<file path="src/rtl/multiplier_arbiter_pkg.sv">
// Shared constants for the multiplier arbiter: requester count and FSM state encoding.
package multiplier_arbiter_pkg;

  localparam int NUM_REQ = 2;

  typedef enum logic [1:0] {
    ST_IDLE    = 2'd0,
    ST_ISSUE   = 2'd1,
    ST_WAIT    = 2'd2,
    ST_RESPOND = 2'd3
  } state_e;

endpackage

</file>
<file path="src/rtl/multiplier_arbiter_rr_arbiter2.sv">
// Two-way round-robin arbiter: on a tie the requester not granted last wins.
import multiplier_arbiter_pkg::*;

module rr_arbiter2 (
  input  logic               clock,
  input  logic               reset,
  input  logic [NUM_REQ-1:0] i_req,
  input  logic               i_update,
  output logic [NUM_REQ-1:0] o_grant
);

  logic                r_fav;
  logic [NUM_REQ-1:0]  w_grant;

  always_comb begin
    w_grant = 2'b00;
    if (i_req == 2'b11) begin
      w_grant = r_fav ? 2'b10 : 2'b01;
    end else begin
      w_grant = i_req;
    end
  end

  // r_fav names the requester that wins the next tie.
  always_ff @(posedge clock or posedge reset) begin
    if (reset) begin
      r_fav <= 1'b0;
    end else if (i_update && (w_grant != 2'b00)) begin
      r_fav <= w_grant[0];
    end else begin
      r_fav <= r_fav;
    end
  end

  assign o_grant = w_grant;

endmodule

</file>
<file path="src/rtl/multiplier_arbiter.sv">
// Shares one multiplier between two requesters: grant, issue, wait for result, respond.
// Optional WAIT timeout is enabled with macro MULTIPLIER_ARBITER_TIMEOUT_EN.
import multiplier_arbiter_pkg::*;

module multiplier_arbiter #(
  parameter int WIDTH          = 32,
  parameter int TIMEOUT_CYCLES = 64
) (
  input  logic                   clock,
  input  logic                   reset,
  input  logic [NUM_REQ-1:0]     req_valid,
  output logic [NUM_REQ-1:0]     req_ready,
  input  logic [2*WIDTH-1:0]     req_a,
  input  logic [2*WIDTH-1:0]     req_b,
  output logic                   mul_start,
  output logic [WIDTH-1:0]       mul_a,
  output logic [WIDTH-1:0]       mul_b,
  input  logic [WIDTH-1:0]       mul_result,
  input  logic                   mul_done,
  output logic                   resp_valid,
  input  logic                   resp_ready,
  output logic                   resp_id,
  output logic [WIDTH-1:0]       resp_result,
  output logic                   resp_error,
  output logic                   busy
);

  state_e             r_state;
  logic               r_mul_start;
  logic [WIDTH-1:0]   r_mul_a;
  logic [WIDTH-1:0]   r_mul_b;
  logic               r_resp_valid;
  logic               r_resp_id;
  logic [WIDTH-1:0]   r_resp_result;
  logic [NUM_REQ-1:0] w_grant;
  logic               w_grant_en;
  logic               w_grant_id;

`ifdef MULTIPLIER_ARBITER_TIMEOUT_EN
  localparam int CNT_W = $clog2(TIMEOUT_CYCLES + 1);
  logic [CNT_W-1:0]   r_wait_cnt;
  logic               r_resp_error;
`endif

  assign w_grant_en = (r_state == ST_IDLE) && (req_valid != 2'b00);
  assign w_grant_id = w_grant[1];

  rr_arbiter2 u_rr (
    .clock    (clock),
    .reset    (reset),
    .i_req    (req_valid),
    .i_update (w_grant_en),
    .o_grant  (w_grant)
  );

  // Grant is combinational so the requester sees ready in the decision cycle.
  assign req_ready = (r_state == ST_IDLE) ? w_grant : 2'b00;

  // Main FSM with operand latches and response registers.
  always_ff @(posedge clock or posedge reset) begin
    if (reset) begin
      r_state       <= ST_IDLE;
      r_mul_start   <= 1'b0;
      r_mul_a       <= '0;
      r_mul_b       <= '0;
      r_resp_valid  <= 1'b0;
      r_resp_id     <= 1'b0;
      r_resp_result <= '0;
`ifdef MULTIPLIER_ARBITER_TIMEOUT_EN
      r_wait_cnt    <= '0;
      r_resp_error  <= 1'b0;
`endif
    end else begin
      case (r_state)
        ST_IDLE: begin
          if (w_grant_en) begin
            r_mul_a     <= w_grant_id ? req_a[2*WIDTH-1:WIDTH] : req_a[WIDTH-1:0];
            r_mul_b     <= w_grant_id ? req_b[2*WIDTH-1:WIDTH] : req_b[WIDTH-1:0];
            r_resp_id   <= w_grant_id;
            r_mul_start <= 1'b1;
            r_state     <= ST_ISSUE;
          end
        end
        ST_ISSUE: begin
          r_mul_start <= 1'b0;
`ifdef MULTIPLIER_ARBITER_TIMEOUT_EN
          r_wait_cnt  <= '0;
`endif
          r_state     <= ST_WAIT;
        end
        ST_WAIT: begin
          // A done arriving in the timeout cycle still wins.
          if (mul_done) begin
            r_resp_result <= mul_result;
            r_resp_valid  <= 1'b1;
`ifdef MULTIPLIER_ARBITER_TIMEOUT_EN
            r_resp_error  <= 1'b0;
`endif
            r_state       <= ST_RESPOND;
`ifdef MULTIPLIER_ARBITER_TIMEOUT_EN
          end else if (r_wait_cnt == CNT_W'(TIMEOUT_CYCLES - 1)) begin
            r_resp_result <= '0;
            r_resp_valid  <= 1'b1;
            r_resp_error  <= 1'b1;
            r_state       <= ST_RESPOND;
          end else begin
            r_wait_cnt    <= r_wait_cnt + 1'b1;
`endif
          end
        end
        ST_RESPOND: begin
          if (resp_ready) begin
            r_resp_valid <= 1'b0;
            r_state      <= ST_IDLE;
          end
        end
        default: begin
          r_state <= ST_IDLE;
        end
      endcase
    end
  end

  assign mul_start   = r_mul_start;
  assign mul_a       = r_mul_a;
  assign mul_b       = r_mul_b;
  assign resp_valid  = r_resp_valid;
  assign resp_id     = r_resp_id;
  assign resp_result = r_resp_result;
  assign busy        = (r_state != ST_IDLE);

`ifdef MULTIPLIER_ARBITER_TIMEOUT_EN
  assign resp_error = r_resp_error;
`else
  assign resp_error = 1'b0;
`endif

endmodule

</file>
<file path="config.mk">
export PLATFORM = ihp-sg13g2
export DESIGN_NAME = multiplier_arbiter
export DESIGN_NICKNAME = d
export VERILOG_FILES = /design/src/rtl/multiplier_arbiter_pkg.sv /design/src/rtl/multiplier_arbiter_rr_arbiter2.sv /design/src/rtl/multiplier_arbiter.sv
export SDC_FILE = /design/constraint.sdc
export NUM_CORES = 1
export LEC_CHECK = 0
export BUFFER_PORTS_ARGS = -buffer_cell sg13g2_buf_2
export CAP_MARGIN = 15
export CORE_MARGIN = 25
export CORE_UTILIZATION = 49
export DETAILED_ROUTE_END_ITERATION = 10
export HOLD_SLACK_MARGIN = 0.05
export PLACE_DENSITY_LB_ADDON = 0.12
export SLEW_MARGIN = 20
export SYNTH_ARGS = -nofsm -noshare
export SYNTH_HDL_FRONTEND = slang
export SYNTH_SLANG_ARGS = --single-unit
</file>
<file path="constraint.sdc">
create_clock -name clock -period 2.7 [get_ports clock]
set_input_delay 0.135 -clock clock [delete_from_list [all_inputs] [get_ports clock]]
set_output_delay 0.135 -clock clock [all_outputs]
set_load 0.03 [all_outputs]
</file>
==> Implementation_results.wiki, run 1 <==
{| class="wikitable"
! Metric !! Value
|-
| Ratio of cells with drive above 1 in the final layout || 30.4%
|-
| Count of buffering cells on the critical path with inverters included || 4
|-
| Worst max-slew margin expressed relative to the limit || 86.8%
|-
| Global-route wire length before repair || 45400 um
|-
| Endpoints failing hold || 0
|-
| Maximum fanout encountered on the critical timing path || 8
|-
| Via count || 5984
|-
| Number of global-route vias before repair || 6025
|-
| Sort of element at the end of the critical path || flop
|-
| Die area || 0.0368 mm2
|-
| Number of distinct standard cells referenced by the synthesized netlist || 25
|-
| Highest clock rate || 693 MHz
|-
| Syn nets || 715
|-
| Clock transition at the registers of the reported paths || 0.03 ns
|-
| Critical path cell sequence || nand2b_1 > buf_1 > buf_1 > buf_1 > buf_1 > a221oi_1 > a22oi_1
|-
| Count of state elements after synthesis || 102
|-
| Count of fill cells added during filler insertion || 839
|-
| Number of slew-limit violations in the final report || 0
|-
| Post-DRT Antenna Nets || 0
|-
| Critical path arrival || 1.60 ns
|-
| Total length of routed wires || 31300 um
|-
| Starting DRT DRC Count || 588
|-
| Leak || 464 nW
|-
| Max IR drop VDD || 8.75 mV
|-
| Ant diodes || 0
|-
| Pin count of the biggest net entering global routing || 17
|-
| TritonRoute pass-1 iters || 4
|-
| Synthesis warning total || 1
|-
| Clock root cell || buf_8
|-
| Remaining DRCs || 0
|-
| Antenna violations before repair || 0
|-
| Post-route clock period utilization || 53.5%
|-
| Tap cell instance count || 0
|-
| Max-Cap Viols || 0
|-
| Number of clock buffers inserted by TritonCTS || 17
|-
| Residual overflow from global routing || 0
|-
| Half-perimeter wire length of the detailed placement result || 24000 um
|-
| Run status || finished, violations left
|-
| Setup repair after global routing missed its margin || no
|-
| Post-Syn Area || 0.00986 mm2
|-
| Area of the core || 0.0197 mm2
|-
| Number of buffers on the longest clock path || 2
|-
| Cell with the largest stage delay on the worst path || dfrbpq_1
|-
| Number of rows created at floorplan || 37
|-
| Die Y-Extent || 192 um
|-
| Category of the most critical setup path || flop to flop
|-
| Setup TNS Final || 0 ns
|-
| Final layout net count || 1131
|-
| Horiz. Die Dim || 192 um
|-
| Slew of the pin with the lowest slew margin || 0.331 ns
|-
| Global routing usage summed across all routing layers || 11.1%
|-
| Final worst path period need || 1.44 ns
|-
| Peak per-stage delay on the critical path || 0.21 ns
|-
| Effective utilization at floorplan || 50.0%
|-
| Avg Vias per Cell || 6.15
|-
| Insertion delay of the later-clocked pin in the worst-skew pair || 0.29 ns
|-
| Routed WL per cell || 32.2 um
|-
| Mean post-synth cell area || 18.0 um2
|-
| GP Congestion || 0.622
|-
| TritonCTS clock tree || built
|-
| Failing checks || fanout limit
|-
| Startpoint type of the worst setup path || flop
|-
| Post-synthesis instance total || 549
|-
| Area added between synthesis and finish || 47.2%
|-
| Number of max-fanout violations in the final report || 1
|-
| Data required time of the worst path || 2.86 ns
|-
| Number of sinks driven by the clock tree || 102
|-
| Worst setup skew after layout || 0.00396 ns
|-
| P per Cell Area || 499 mW/mm2
|-
| Port bufs || 267
|-
| Number of buffers inserted to repair setup after CTS || 0
|-
| Post-layout power || 7.24 mW
|-
| Register area share after synthesis || 50.7%
|-
| Hold Path Class || primary input to flop
|-
| Dominant delay contributor by cell family on the critical path || buffers and inverters
|-
| Setup violations, final || 0
|-
| CTS H-Tree Depth || 4
|-
| Worst path most repeated cell || buf_1
|-
| I/O pins || 269
|}
logic make-up after synthesis:
family / share of synthesized area, %
simple gates: 7.05
compound gates: 24.5
other cells: 0.0736
flops: 50.7
mux: 5.93
buf+inv: 11.8
report_power, final:
part | internal, mW | switching, mW
registers | 3.05 | 0.271
logic | 0.981 | 1.59
clock network | 0.897 | 0.448
cells in the final DEF (no fill, tap or decap), types with 2 or more instances in the layout:
cell type	instances
inv_1	62
a22oi_1	49
inv_2	3
buf_2	269
buf_16	16
mux2_2	2
buf_1	99
nor3_2	2
dfrbpq_1	102
o21ai_1	70
nand2_1	3
a221oi_1	64
a21oi_1	34
dlygate4sd3_1	94
mux2_1	30
and2_1	65
worst paths after layout:
path | from | end | slack, ns | cells past startpoint
max in group asynchronous | reset | mul_b[16] | 1.66 | 6
max | u_rr.r_fav | mul_b[28] | 1.26 | 7
min | req_b[28] | mul_b[28] | 0.06 | 3
min reg2reg | mul_b[11] | mul_b[11] | 0.28 | 2
max reg2reg | u_rr.r_fav | mul_b[28] | 1.26 | 7
min in group asynchronous | reset | resp_result[28] | 0.20 | 2
synth_stat cells (all sizes together):
| library cell | count | share of area (%) |
|---|---|---|
| and2 | 65 | 6.0 |
| a22oi | 49 | 5.4 |
| nor2 | 1 | 0.11 |
| o21ai | 70 | 6.4 |
| a221oi | 64 | 9.4 |
| mux2 | 32 | 5.9 |
| inv | 56 | 3.2 |
| tielo | 1 | 0.074 |
| a21o | 1 | 0.13 |
| nand2b | 1 | 0.092 |
| or2 | 1 | 0.092 |
| nand3 | 1 | 0.092 |
| nor3 | 2 | 0.33 |
| buf | 65 | 8.6 |
| nand2 | 3 | 0.22 |
| dfrbpq | 102 | 51 |
| nor2b | 1 | 0.13 |
| a21oi | 34 | 3.1 |
stage by stage:
| step | area (um2) | util [%] | setup slack, ns | cells | hold slack [ns] |
|---|---|---|---|---|---|
| floorplan | 9860 | - | 0.602 | 549 | 0.240 |
| global placement | 12200 | 61.7 | 1.30 | 852 | 0.276 |
| detailed placement | 12200 | 61.7 | 1.18 | 852 | 0.275 |
| CTS | 14500 | 73.5 | 1.27 | 973 | 0.0524 |
| global route | 14500 | 73.5 | 1.16 | 973 | 0.0552 |
| finish | 14500 | 73.5 | 1.26 | 973 | 0.0561 |
final cells by class:
type | count | area (um2) | area share [%]
Timing Repair Buffer | 462 | 4690 | 32.3
Clock inverter | 10 | 54.4 | 0.375
Inverter | 56 | 316 | 2.18
Clock buffer | 17 | 749 | 5.16
Multi-Input combinational cell | 325 | 3700 | 25.5
Tie cell | 1 | 7.26 | 0.0500
Sequential cell | 102 | 5000 | 34.4
routing by layer:
metal / vias up / wire [um] / GRT usage [%]
Metal1: 2915 / - / -
Metal2: 2820 / 16000 / 28.5
Metal3: 247 / 13600 / 16.9
Metal4: 2 / 1720 / 0.561
Metal5: - / 15 / 0
state kept, by name, indices dropped and copies added (netlist names):
signal       cells
resp_result     32
mul_a           32
mul_b           32
resp_valid       1
r_state          2
mul_start        1
u_rr.r_fav       1
resp_id          1
what timing repair did:
| action | in CTS | in global routing |
|---|---|---|
| endpoints found under the hold margin | 94 | 0 |
| hold buffers | 94 | 0 |
| resized for setup | 0 | 0 |
worst reg2reg max path, delay by kind of cell (launching register included):
kind,cells,stage delay [ns]
and+or+nand+nor,1,0.19
DFF,1,0.21
buffers and inverters,4,0.64
AOI/OAI and AO/OA,2,0.27
(Power assumes the default switching activity.)
==> run 2, diff against run 1 <==
Settings changed: CORE_UTILIZATION 49 to 44.
Clock period 2.7 ns to 1.21 ns, I/O delays scaled along.
==> Implementation_results.wiki, run 2 (synthesis results as in run 1) <==
{| class="wikitable"
! Metric !! Value
|-
| Final layout net count || 1175 (+3.9%)
|-
| Final Cell Area || 0.0151 mm2 (+4.3%)
|-
| Worst setup skew after layout || 0.00768 ns (+0.00372 ns)
|-
| P per Cell Area || 1090 mW/mm2 (+120%)
|-
| Count of fill cells added during filler insertion || 974 (+16%)
|-
| Commonest non-fill, non-tap cell in the layout || buf_2
|-
| I/O pins || 269 (unchanged)
|-
| Number of slew-limit violations in the final report || 0 (unchanged)
|-
| Antenna violations before repair || 0 (unchanged)
|-
| Utilization after layout || 69.0% (-4.5 points)
|-
| Via count || 6013 (+0.48%)
|-
| Clock transition at the registers of the reported paths || 0.03 ns (about the same)
|-
| Setup violations, final || 0 (unchanged)
|-
| Tap cell instance count || 0 (unchanged)
|-
| Starting DRT DRC Count || 418 (-29%)
|-
| Insertion delay of the later-clocked pin in the worst-skew pair || 0.30 ns (about the same)
|-
| Residual overflow from global routing || 0 (unchanged)
|-
| Failing checks || fanout limit
|-
| Critical path cell sequence || nor2_2 > buf_1 > buf_1 > buf_1 > nand2_1 > buf_4 > buf_2 > a22oi_1
|-
| Worst-case setup slack after placement || 0.129 ns (-1.06 ns)
|-
| Internal power contribution || 11.3 mW (+130%)
|-
| Proportion of total power due to net switching || 31.8% (-0.16 points)
|-
| Number of global-route vias before repair || 6299 (+4.5%)
|-
| CTS H-Tree Depth || 4 (unchanged)
|-
| Combinational cell fraction of total power || 36.9% (+1.3 points)
|-
| Switching pwr || 5.26 mW (+130%)
|-
| Ant diodes || 0 (unchanged)
|-
| Post-layout power || 16.5 mW (+130%)
|-
| Hold Path Class || primary input to flop
|-
| Number of buffers on the longest clock path || 2 (unchanged)
|-
| TritonRoute pass-1 iters || 4 (unchanged)
|-
| Clock group share of total power || 18.3% (-0.3 points)
|-
| Total length of routed wires || 32200 um (+2.9%)
|-
| Global routing usage summed across all routing layers || 10.6% (-0.51 points)
|-
| Final worst path period need || 1.13 ns (-0.309 ns)
|-
| Startpoint type of the worst setup path || flop
|-
| Number of rows created at floorplan || 39 (+5.4%)
|-
| Endpoints failing hold || 0 (unchanged)
|-
| Cell total after placement || 879 (+3.2%)
|-
| Post-detailed-placement cell area || 0.0125 mm2 (+2.6%)
|-
| Effective utilization at floorplan || 45.0% (-5.0 points)
|-
| Die Y-Extent || 200 um (+4.1%)
|-
| Critical path arrival || 1.30 ns (-0.30 ns)
|-
| Number of sinks driven by the clock tree || 102 (unchanged)
|-
| Peak per-stage delay on the critical path || 0.19 ns (-0.02 ns)
|-
| Post-layout worst setup margin || 0.0753 ns (-1.18 ns)
|-
| Cell with the largest stage delay on the worst path || dfrbpq_2
|-
| Area added between synthesis and finish || 53.6%
|-
| Maximum fanout encountered on the critical timing path || 7 (-1)
|-
| TritonCTS clock tree || built
|-
| Routed WL per cell || 31.7 um (-1.5%)
|-
| Slew of the pin with the lowest slew margin || 0.250 ns (-0.0815 ns)
|-
| Die area || 0.0399 mm2 (+8.3%)
|-
| Port bufs || 267 (unchanged)
|-
| Leak || 576 nW (+24%)
|-
| Clock root cell || buf_8
|-
| Global-route wire length before repair || 46700 um (+3.0%)
|-
| Worst path most repeated cell || buf_1
|-
| Commonest cells after routing, fill and taps aside || 287 x buf_2, 101 x dlygate4sd3_1, 101 x dfrbpq_1, 101 x buf_1, 70 x o21ai_1
|-
| Number of max-fanout violations in the final report || 1 (unchanged)
|-
| Count of placed standard cells in the final layout, fillers left out || 1017 (+4.5%)
|-
| Max IR drop VDD || 12.1 mV (+38%)
|-
| Max-Cap Viols || 0 (unchanged)
|-
| GP Congestion || 0.610 (-1.9%)
|-
| Worst max-slew margin expressed relative to the limit || 90.0% (+3.3 points)
|-
| Sort of element at the end of the critical path || flop
|-
| Avg Vias per Cell || 5.91 (-3.9%)
|-
| Area of the core || 0.0219 mm2 (+11%)
|-
| Part of the total power dissipated in sequential elements || 44.9% (-0.9 points)
|-
| Half-perimeter wire length of the detailed placement result || 24700 um (+2.7%)
|-
| Category of the most critical setup path || flop to flop
|-
| Number of clock buffers inserted by TritonCTS || 17 (unchanged)
|-
| Data required time of the worst path || 1.37 ns (-1.49 ns)
|-
| Highest clock rate || 881 MHz (+27%)
|-
| Run status || finished, violations left
|-
| Ratio of cells with drive above 1 in the final layout || 32.7% (+2.3 points)
|-
| Remaining DRCs || 0 (unchanged)
|-
| Pin count of the biggest net entering global routing || 17 (unchanged)
|-
| Post-DRT Antenna Nets || 0 (unchanged)
|-
| Horiz. Die Dim || 200 um (+4.1%)
|-
| Post-route clock period utilization || 93.8% (+40 points)
|}
==> run 2: cell types whose count changed in the layout (fill, tap and decap cells not counted), moves of 2 or more <==
cell,delta
buf_2,+18
dlygate4sd3_1,+7
buf_1,+2
buf_8,+9
buf_4,+7
==> run 2: metrics by stage <==
stage	setup TNS, ns	hold WS [ns]
finish	0	0.0799
global route	-0.00968	0.0645
CTS	0	0.0504
detailed placement	0	0.240
global placement	0	0.237
floorplan	0	0.165
==> run 2: what timing repair did <==
| action | CTS | global route |
|---|---|---|
| endpoints found under the setup margin | 2 | 35 |
| pin swaps | 2 | 2 |
| hold endpoints to repair | 101 | 0 |
| gates resized for setup | 8 | 13 |
| setup buffers | 8 | 1 |
| cloned | 0 | 0 |
| hold buffers | 102 | 0 |
==> run 2: area by class of cell <==
type	count	area, um2	share of cell area, %
clock buffers	17	749	4.95
clock inverters	10	54.4	0.359
inverters	56	318	2.10
multi-input cells	325	3700	24.4
flip-flops and latches	102	5000	33.0
tie cells	1	7.26	0.0479
repair buffers	506	5310	35.1
==> run 2: per-layer routing <==
| layer | routed length (um) | GRT usage [%] |
|---|---|---|
| Metal4 | 1080 | 0.135 |
| Metal5 | 6 | 0 |
| Metal3 | 14200 | 16.7 |
| Metal2 | 16900 | 26.8 |
==> run 2: worst max-delay path: cells and delay by family, from the launching register on <==
kind | cells | cell delay, ns
AOI/OAI and AO/OA | 1 | 0.11
buffers and inverters | 5 | 0.48
DFF | 1 | 0.19
and+or+nand+nor | 2 | 0.21
==> run 2: worst paths after layout <==
check,startpoint,end,slack (ns),depth (start not counted)
min in group asynchronous,reset,mul_a[22],0.38,3
setup / recovery,r_state[1],mul_b[15],0.08,8
max in group asynchronous,reset,mul_b[16],0.34,5
hold reg to reg,mul_b[11],mul_b[11],0.29,2
hold / removal,req_a[52],mul_a[20],0.08,4
setup reg to reg,r_state[1],mul_b[15],0.08,8
==> run 2: power by group through the flow <==
| stage | logic, mW | clock network, mW | registers (mW) |
|---|---|---|---|
| after detailed placement | 5.68 | 0 | 7.42 |
| after global routing | 6.55 | 3.18 | 7.53 |
| after global placement | 5.63 | 0 | 7.39 |
| after floorplan | 2.25 | 0 | 8.76 |
| final | 6.10 | 3.02 | 7.42 |
| after CTS | 5.98 | 3.05 | 7.40 |
==> run 3, diff against run 2 <==
Settings changed: CORE_UTILIZATION 44 to 42, SYNTH_HIERARCHICAL set to 1.
==> Implementation_results.wiki, run 3 <==
{| class="wikitable"
! Metric !! Value
|-
| Failing checks || fanout limit
|-
| Hold path cells || 3 (-1)
|-
| Category of the most critical setup path || primary input to output pin
|-
| Number of clock buffers inserted by TritonCTS || 17 (unchanged)
|-
| Hold worst-path end || mul_a[28]
|-
| Antenna violations before repair || 0 (unchanged)
|-
| Highest clock rate || 867 MHz (-1.6%)
|-
| Maximum fanout encountered on the critical timing path || 7 (unchanged)
|-
| Number of buffers on the longest clock path || 2 (unchanged)
|-
| Slew of the pin with the lowest slew margin || 0.255 ns (+0.00466 ns)
|-
| Count of state elements after synthesis || 102 (unchanged)
|-
| TritonCTS clock tree || built
|-
| Setup violations, final || 0 (unchanged)
|-
| Mean post-synth cell area || 27.3 um2 (+52%)
|-
| Primary FF master, synth || dfrbpq_1
|-
| Final worst path period need || 1.15 ns (+0.0188 ns)
|-
| Number of sinks driven by the clock tree || 102 (unchanged)
|-
| Remaining DRCs || 0 (unchanged)
|-
| Sort of element at the end of the critical path || output pin
|-
| Port bufs || 267 (unchanged)
|-
| Number of rows created at floorplan || 37 (-5.1%)
|-
| Minimum setup slack among reg-to-reg paths || 0.07 ns (about the same)
|-
| Avg Vias per Cell || 5.29 (-11%)
|-
| Count of fill cells added during filler insertion || 762 (-22%)
|-
| Post-route clock period utilization || 95.3% (+1.6 points)
|-
| Most frequent cells after synthesis || 158 x mux2_1, 102 x dfrbpq_1, 9 x buf_8
|-
| Final layout net count || 935 (-20%)
|-
| Number of global-route vias before repair || 4455 (-29%)
|-
| Wire length on Metal3 || 10900 um (-23%)
|-
| Area of the core || 0.0198 mm2 (-9.7%)
|-
| Post-detailed-placement cell area || 0.0111 mm2 (-11%)
|-
| Synthesis warning total || 4 (+3)
|-
| P per Cell Area || 1160 mW/mm2 (+5.9%)
|-
| Hold path startpoint || req_a[28]
|-
| Syn nets || 477 (-33%)
|-
| Dominant cell by count in the synthesized netlist || mux2_1
|-
| Number of slew-limit violations in the final report || 0 (unchanged)
|-
| Horiz. Die Dim || 192 um (-3.8%)
|-
| Hold Path Class || primary input to flop
|-
| Area added between synthesis and finish || 67.0%
|-
| Global routing usage summed across all routing layers || 9.14% (-1.5 points)
|-
| Register area share after synthesis || 59.0% (+8.3 points)
|-
| Startpoint type of the worst setup path || primary input
|-
| Pin count of the biggest net entering global routing || 17 (unchanged)
|-
| Run status || finished, violations left
|-
| Critical path arrival || 1.09 ns (-0.21 ns)
|-
| Routed WL per cell || 33.3 um (+5.1%)
|-
| Ant diodes || 0 (unchanged)
|-
| Post-layout power || 16.4 mW (-0.97%)
|-
| Area taken by flip-flops and latches || 0.00500 mm2 (about the same)
|-
| Worst hold slack across all endpoints || 0.0613 ns (-0.0185 ns)
|-
| TritonRoute pass-1 iters || 4 (unchanged)
|-
| Synth top area share || 59.0% (+8.3 points)
|-
| Effective utilization at floorplan || 42.8% (-2.2 points)
|-
| Commonest cells after routing, fill and taps aside || 281 x buf_2, 158 x mux2_1, 136 x dlygate4sd3_1
|-
| Startpoint of the worst-slack reg-to-reg timing path || u_rr/r_fav
|-
| Via count || 4107 (-32%)
|-
| Residual overflow from global routing || 0 (unchanged)
|-
| Clock root cell || buf_8
|-
| Starting DRT DRC Count || 156 (-63%)
|-
| Endpoints failing hold || 0 (unchanged)
|-
| Timing startpoint of the critical path || req_valid[0]
|-
| Number of max-fanout violations in the final report || 1 (unchanged)
|-
| CTS H-Tree Depth || 4 (unchanged)
|-
| Max-Cap Viols || 0 (unchanged)
|-
| Largest area contributor in the netlist || dfrbpq_1
|-
| Die Y-Extent || 192 um (-3.8%)
|-
| Worst setup skew after layout || 0.00354 ns (-0.00414 ns)
|-
| Tap cell instance count || 0 (unchanged)
|-
| Number of distinct standard cells referenced by the synthesized netlist || 22 (-12%)
|-
| Setup repair after global routing missed its margin || no
|-
| Data required time of the worst path || 1.15 ns (-0.22 ns)
|-
| Post-synthesis instance total || 311 (-43%)
|-
| Commonest non-fill, non-tap cell in the layout || buf_2
|-
| Ratio of cells with drive above 1 in the final layout || 40.5% (+7.8 points)
|-
| Routed length on Metal4 || 292 um (-73%)
|-
| Clock transition at the registers of the reported paths || 0.03 ns (about the same)
|-
| Total length of routed wires || 25900 um (-20%)
|-
| Endpoint of the worst register-to-register path || mul_a[18]
|-
| Setup TNS Final || 0 ns (unchanged)
|-
| Final Cell Area || 0.0142 mm2 (-6.5%)
|-
| Ranking of synthesized cells by area || dfrbpq_1 59%, mux2_1 34%, buf_8 2.5%, mux2_2 0.71%, buf_2 0.64%
|-
| Post-Syn Area || 0.00848 mm2 (-14%)
|-
| Max IR drop VDD || 16.2 mV (+34%)
|-
| Die area || 0.0369 mm2 (-7.5%)
|-
| Global-route wire length before repair || 36300 um (-22%)
|-
| Half-perimeter wire length of the detailed placement result || 18900 um (-24%)
|-
| Post-DRT Antenna Nets || 0 (unchanged)
|-
| Leak || 521 nW (-9.5%)
|-
| Cells on worst reg2reg path || 6 (-2)
|-
| Insertion delay of the later-clocked pin in the worst-skew pair || 0.29 ns (about the same)
|-
| Routed length on Metal2 || 14700 um (-13%)
|-
| Highest metal layer with signal wires || Metal4
|-
| I/O pins || 269 (unchanged)
|-
| GP Congestion || 0.598 (-1.9%)
|-
| Footprint of the multi-input gates || 0.00313 mm2 (-16%)
|-
| Worst max-slew margin expressed relative to the limit || 89.8% (-0.19 points)
|}
run 3: cell types whose count changed in the layout (fill, tap and decap cells not counted), moves of 4 or more:
cell,delta
mux2_1,+128
buf_1,-69
o21ai_1,-68
a221oi_1,-64
and2_1,-62
a22oi_1,-48
inv_1,-45
dlygate4sd3_1,+35
a21oi_1,-31
buf_2,-6
buf_4,-4
buf_8,-4
run 3: critical path, stage by stage:
cell and delay, ns:
dlygate4sd3_1 0.38, buf_2 0.10, nand2b_1 0.04, and2_1 0.15, buf_4 0.15, and2_1 0.09, buf_2 0.11
run 3: per-stage QoR:
| stage | instances | utilization, % | worst slack, ns |
|---|---|---|---|
| finish | 777 | 71.5 | 0.0565 |
| global placement | 614 | 56.2 | 0.0889 |
| global route | 777 | 71.5 | 0.0134 |
| CTS | 769 | 70.8 | 0.0376 |
| detailed placement | 614 | 56.2 | 0.0479 |
| floorplan | 311 | - | 0.0584 |
run 3: cell families after synthesis:
group / share of synthesized area (%)
other cells: 0.0856
buf+inv: 4.07
flops: 59.0
compound gates: 0.663
simple gates: 1.69
mux: 34.5
run 3: final cells by class:
class	instances	area share [%]
sequential	102	35.3
timing repair buffer	457	36.5
multi-input combinational	181	22.1
inverter	9	0.410
clock buffer	17	5.29
tie	1	0.0513
clock inverter	10	0.385
run 3: timing repair:
item                                   in CTS  in global routing
setup endpoints to repair                   0                  6
endpoints found under the hold margin      86                  5
resized for setup                           0                  2
setup buffers                               0                  0
hold buffers                              128                  8
run 3: report_power, final:
part	internal (mW)	switching [mW]
clock network	2.00	1.01
logic	2.85	3.05
registers	6.90	0.574
total	11.7	4.63
run 3: per-layer routing:
| metal | global-route usage, % | vias up |
|---|---|---|
| Metal1 | - | 2115 |
| Metal4 | 0 | 0 |
| Metal2 | 23.9 | 1931 |
| Metal5 | 0 | - |
| Metal3 | 13.8 | 61 |
run 3: worst max path at each step:
stage,to,slack (ns),depth (start not counted)
5_1_grt,req_ready[1],0.01,5
6_report,req_ready[1],0.06,7
4_1_cts,req_ready[1],0.04,5
2_1_floorplan,mul_a[0],0.06,1
3_3_place_gp,mul_b[2],0.09,6
3_5_place_dp,mul_a[27],0.05,6
